### config.mk
export PLATFORM = asap7
export DESIGN_NAME = shift_ser_ctrl
export DESIGN_NICKNAME = d
export VERILOG_FILES = /design/src/rtl/shift_ser_ctrl.sv
export SDC_FILE = /design/constraint.sdc
export NUM_CORES = 1
export LEC_CHECK = 0
export BUFFER_PORTS_ARGS = -buffer_cell BUFx2_ASAP7_75t_R
export CORE_UTILIZATION = 45
export CORNER = BC
export CTS_CLUSTER_DIAMETER = 8
export DETAILED_ROUTE_END_ITERATION = 10
export GPL_TIMING_DRIVEN = 1
export PLACE_DENSITY = 0.74
export SLEW_MARGIN = 20
export SYNTH_ARGS = -nofsm -noshare
export SYNTH_HDL_FRONTEND = slang
export SYNTH_SLANG_ARGS = --single-unit
### constraint.sdc
# times in ps, capacitances in fF
create_clock -name i_clk -period 210 [get_ports i_clk]
set_input_delay 10.5 -clock i_clk [delete_from_list [all_inputs] [get_ports i_clk]]
set_output_delay 10.5 -clock i_clk [all_outputs]
set_load 0.5 [all_outputs]
### src/rtl/shift_ser_ctrl.sv
// Frame controller for an external serial shift register: clears it, clocks WIDTH bits in, then
// holds the frame until the consumer takes it. Define SHIFT_SER_PARITY_EN for a leading parity bit.
module shift_ser_ctrl #(
  parameter int unsigned WIDTH = 8,
  parameter int unsigned DIV   = 4
) (
  input  logic                           i_clk,
  input  logic                           i_reset,
  input  logic                           i_start,
  input  logic                           i_ready,
  input  logic                           i_q,
  output logic                           o_serclk,
  output logic                           o_shreset,
  output logic                           o_busy,
  output logic                           o_valid,
  output logic [$clog2(WIDTH+2)-1:0]     o_bitcnt
`ifdef SHIFT_SER_PARITY_EN
  ,
  output logic                           o_perr
`endif
);

  localparam int unsigned CntW = $clog2(WIDTH + 2);
`ifdef SHIFT_SER_PARITY_EN
  localparam int unsigned NumEdges = WIDTH + 1;
`else
  localparam int unsigned NumEdges = WIDTH;
`endif
  localparam int unsigned DivW = (DIV > 1) ? $clog2(DIV) : 1;
  localparam logic [DivW-1:0] DivLast = DivW'(DIV - 1);
  localparam logic [CntW-1:0] EdgeFinal = CntW'(NumEdges - 1);

  typedef enum logic [1:0] {StIdle, StClear, StShift, StDone} state_e;

  state_e          state_q, state_d;
  logic [DivW-1:0] div_q, div_d;
  logic            serclk_q, serclk_d;
  logic [CntW-1:0] bitcnt_q, bitcnt_d;
  logic            valid_q, valid_d;
  logic            fall_edge;

  // Serial clock is high and its half-period expires: this cycle issues a falling edge.
  assign fall_edge = (state_q == StShift) && serclk_q && (div_q == DivLast);

  always_comb begin
    state_d  = state_q;
    div_d    = div_q;
    serclk_d = 1'b0;
    bitcnt_d = bitcnt_q;
    unique case (state_q)
      StIdle: begin
        if (i_start) state_d = StClear;
      end
      StClear: begin
        state_d = StShift;
      end
      StShift: begin
        serclk_d = serclk_q;
        if (div_q == DivLast) begin
          div_d    = '0;
          serclk_d = ~serclk_q;
        end else begin
          div_d = div_q + 1'b1;
        end
        if (fall_edge) begin
          bitcnt_d = bitcnt_q + 1'b1;
          if (bitcnt_q == EdgeFinal) state_d = StDone;
        end
      end
      StDone: begin
        if (i_ready) state_d = i_start ? StClear : StIdle;
      end
      default: state_d = StIdle;
    endcase
    // Entering CLEAR (from IDLE or back-to-back from DONE) starts a fresh frame.
    if (state_d == StClear) begin
      bitcnt_d = '0;
      div_d    = '0;
    end
    valid_d = (state_d == StDone);
  end

  always_ff @(posedge i_clk or negedge i_reset) begin
    if (!i_reset) begin
      state_q  <= StIdle;
      div_q    <= '0;
      serclk_q <= 1'b0;
      bitcnt_q <= '0;
      valid_q  <= 1'b0;
    end else begin
      state_q  <= state_d;
      div_q    <= div_d;
      serclk_q <= serclk_d;
      bitcnt_q <= bitcnt_d;
      valid_q  <= valid_d;
    end
  end

`ifdef SHIFT_SER_PARITY_EN
  logic perr_q, perr_d;

  // i_q is sampled on the same edge the shifter consumes it.
  always_comb begin
    perr_d = perr_q;
    if (fall_edge) perr_d = perr_q ^ i_q;
    if (state_d == StClear) perr_d = 1'b0;
  end

  always_ff @(posedge i_clk or negedge i_reset) begin
    if (!i_reset) begin
      perr_q <= 1'b0;
    end else begin
      perr_q <= perr_d;
    end
  end

  assign o_perr = perr_q;
`else
  logic unused_q;
  assign unused_q = i_q;
`endif

  assign o_serclk  = serclk_q;
  // Combinational so the shifter clears together with the controller under reset.
  assign o_shreset = i_reset & (state_q != StClear);
  assign o_busy    = (state_q == StClear) || (state_q == StShift);
  assign o_valid   = valid_q;
  assign o_bitcnt  = bitcnt_q;

endmodule

==> impl_results.md <==
* R2R depth at 4
* Worst slew margin at 86.4%
* DR vias/cell at 4.94
* CTS root buf: BUFx2
* Final Max Tran Viols at 0
* YS warnings at 1
* Avg Inst Size Synth at 0.145 sq um
* Routed len/inst at 1.05 um
* Worst min path class: input pin to asynchronous set/reset pin
* Clock skew at 1.65 ps
* Mapped Area at 7.98 sq um
* CP Capture Type: flip-flop
* Detailed-route wire length at 118 um
* Starting Density at 47.4%
* CTS tree: done
* Pin count of the biggest net entering global routing at 11
* Commonest non-fill, non-tap cells in the layout: BUFx2, INVx1, DFFASRHQNx1, TIEHIx1, OAI21x1
* Share of layout cells above drive strength 1 at 45.1%
* Post-synth top area cell: DFFASRHQNx1
* Synth top area cells: DFFASRHQNx1, OAI21x1, INVx1
* Number of DRC markers in iteration 0 at 5
* Die X at 6.21 um
* Final Non-Filler Cells at 112
* # resized after CTS at 0
* RR Endpoint: div_q[0]$_DFFE_PN0P_
* Crit path from: o_serclk$_DFFE_PN0P_
* CTS H-tree depth at 1
* Placed inst area at 10.0 sq um
* P per Cell Area at 35900 mW/mm^2
* Congestion Overflow GR at 0
* Remaining antenna violation count after routing at 0
* CP max FO at 8
* TritonCTS sink count at 10
* Reg-to-reg critical path startpoint: o_serclk$_DFFE_PN0P_
* Final Instance Area at 10.6 sq um
* Seq/Total Area, Yosys at 47.5%
* Total vias in the final route at 553
* Max cap viols at 0
* Top cell type's share of synthesized area at 47.5%
* Synth Instances at 55
* PortBufs at 11
* GR Util All Layers at 4.46%
* Cts bufs inserted at 3
* RSZ-0062 raised after global routing: no
* Clock transition at path regs at 15 ps
* Area Overhead vs Synth at 33.3%
* Pre-Repair DR Iteration Count at 2
* GP Congestion at 0.458
* Tcrit/Tclk final at 91.4%
* N_diodes at 0
* Post-detail-place hpwl at 90.2 um
* Post-route DRC at 0
* Clock Path Buffers at 2
* Static Leak at 5.15 nW
* VDD IR max at 8.77 mV
* Flops & latches, synth at 10
* Die ar. at 38.6 sq um
* Status: completed
* Critical Path AT at 218 ps
* Fillers at 111
* FP Rows at 15
* I/O pin count at 13
* Clock period minus worst slack at 192 ps
* Hold Fails Final Rpt at 0
* Placed Cells at 105
* Global-route wire length before repair at 201 um
* # setup viols final at 0
* Layout net count at 88
* Core area at 16.8 sq um
* Pin slew with the least headroom to its limit at 43.5 ps
* Most common cell after layout, fill and taps aside: BUFx2
* Hold slack at 3.86 ps
* Highest clock rate at 5210 MHz
* Fin Setup TNS at 0 ps
* Reg2reg setup slack at 18 ps
* Post-CTS Setup Bufs at 0
* Kind of critical path: flip-flop to flip-flop
* Die Y-Extent at 6.21 um
* Hold-fix buffers, CTS at 3
* Startpoint types: flip-flop
* Yosys cell types at 19
* Clock latency at the later pin of the worst-skew pair at 29 ps
* Vias in the first global route at 523
* Worst EP required at 236 ps
[metrics by stage]
step	total power [mW]	utilization, %	setup WS (ps)
after floorplan	0.283	-	18.9
after global placement	0.316	59.5	21.5
after detailed placement	0.317	59.5	20.6
after CTS	0.384	63.1	18.4
after global routing	0.395	63.1	13.9
final	0.381	63.1	18.0
[worst max-delay path: stages, from the launching register on]
cell and delay (ps):
DFFASRHQNx1 50, OR3x1 28, OR5x1 45, OA211x2 37, OA211x2 26
[layout make-up]
| type | instances | area, sq um | share of cell area [%] |
|---|---|---|---|
| Clock buffer | 4 | 0.394 | 3.70 |
| Sequential cell | 10 | 3.79 | 35.7 |
| Inverter | 12 | 0.525 | 4.94 |
| Timing Repair Buffer | 17 | 1.28 | 12.1 |
| Tie cell | 10 | 0.437 | 4.12 |
| Multi-Input combinational cell | 29 | 3.32 | 31.3 |
| Tap cell | 30 | 0.875 | 8.23 |
[metal layers]
metal,wire length [um],vias to the layer above,global-route usage [%]
M4,8,8,1.64
M7,0,-,0
M2,43,300,8.84
M5,6,0,3.12
M6,0,0,0
M3,60,25,8.47
M1,-,220,-
[worst max-delay path by stage]
stage                         endpoint  slack [ps]  cells past startpoint
4_1_cts        o_bitcnt[3]$_DFFE_PN0P_          18                      4
6_report          div_q[0]$_DFFE_PN0P_          18                      4
2_1_floorplan  o_bitcnt[1]$_DFFE_PN0P_          19                      5
5_1_grt        o_bitcnt[3]$_DFFE_PN0P_          14                      4
3_3_place_gp      div_q[0]$_DFFE_PN0P_          22                      4
3_5_place_dp      div_q[0]$_DFFE_PN0P_          21                      4
[synth_stat cells, drive strengths merged]
master      n
NAND2       1
AOI21       1
AND3        1
XOR2        2
XNOR2       2
NOR2        2
OR5         1
AND4        1
AND2        1
BUF         3
TIEHI       1
OA211       4
INV        12
DFFASRHQN  10
OA21        4
OAI21       5
OR3         4
[sequential cells by signal (all words and copies together), names as in the netlist]
signal,count
o_serclk,1
o_valid,1
state_q,2
o_bitcnt,4
div_q,2
[cell families (layout without fill, tap and decap cells)]
logic type                after synthesis  in the layout  share of synthesized area, %
AOI/OAI and AO/OA                      14             14                          19.7
buffers and inverters                  15             33                          10.2
other                                   1             10                         0.548
and+or+nand+nor                        11             11                          13.9
xor gates and xnor gates                4              4                          8.04
DFF                                    10             10                          47.5
[report_power, final]
part	switching [mW]	total (mW)	internal [mW]
combinational	0.0862	0.196	0.110
clock	0.0250	0.0654	0.0404
sequential	0.0196	0.120	0.100
total	0.131	0.381	0.250
No activity file was read; power rests on OpenSTA's default activity.
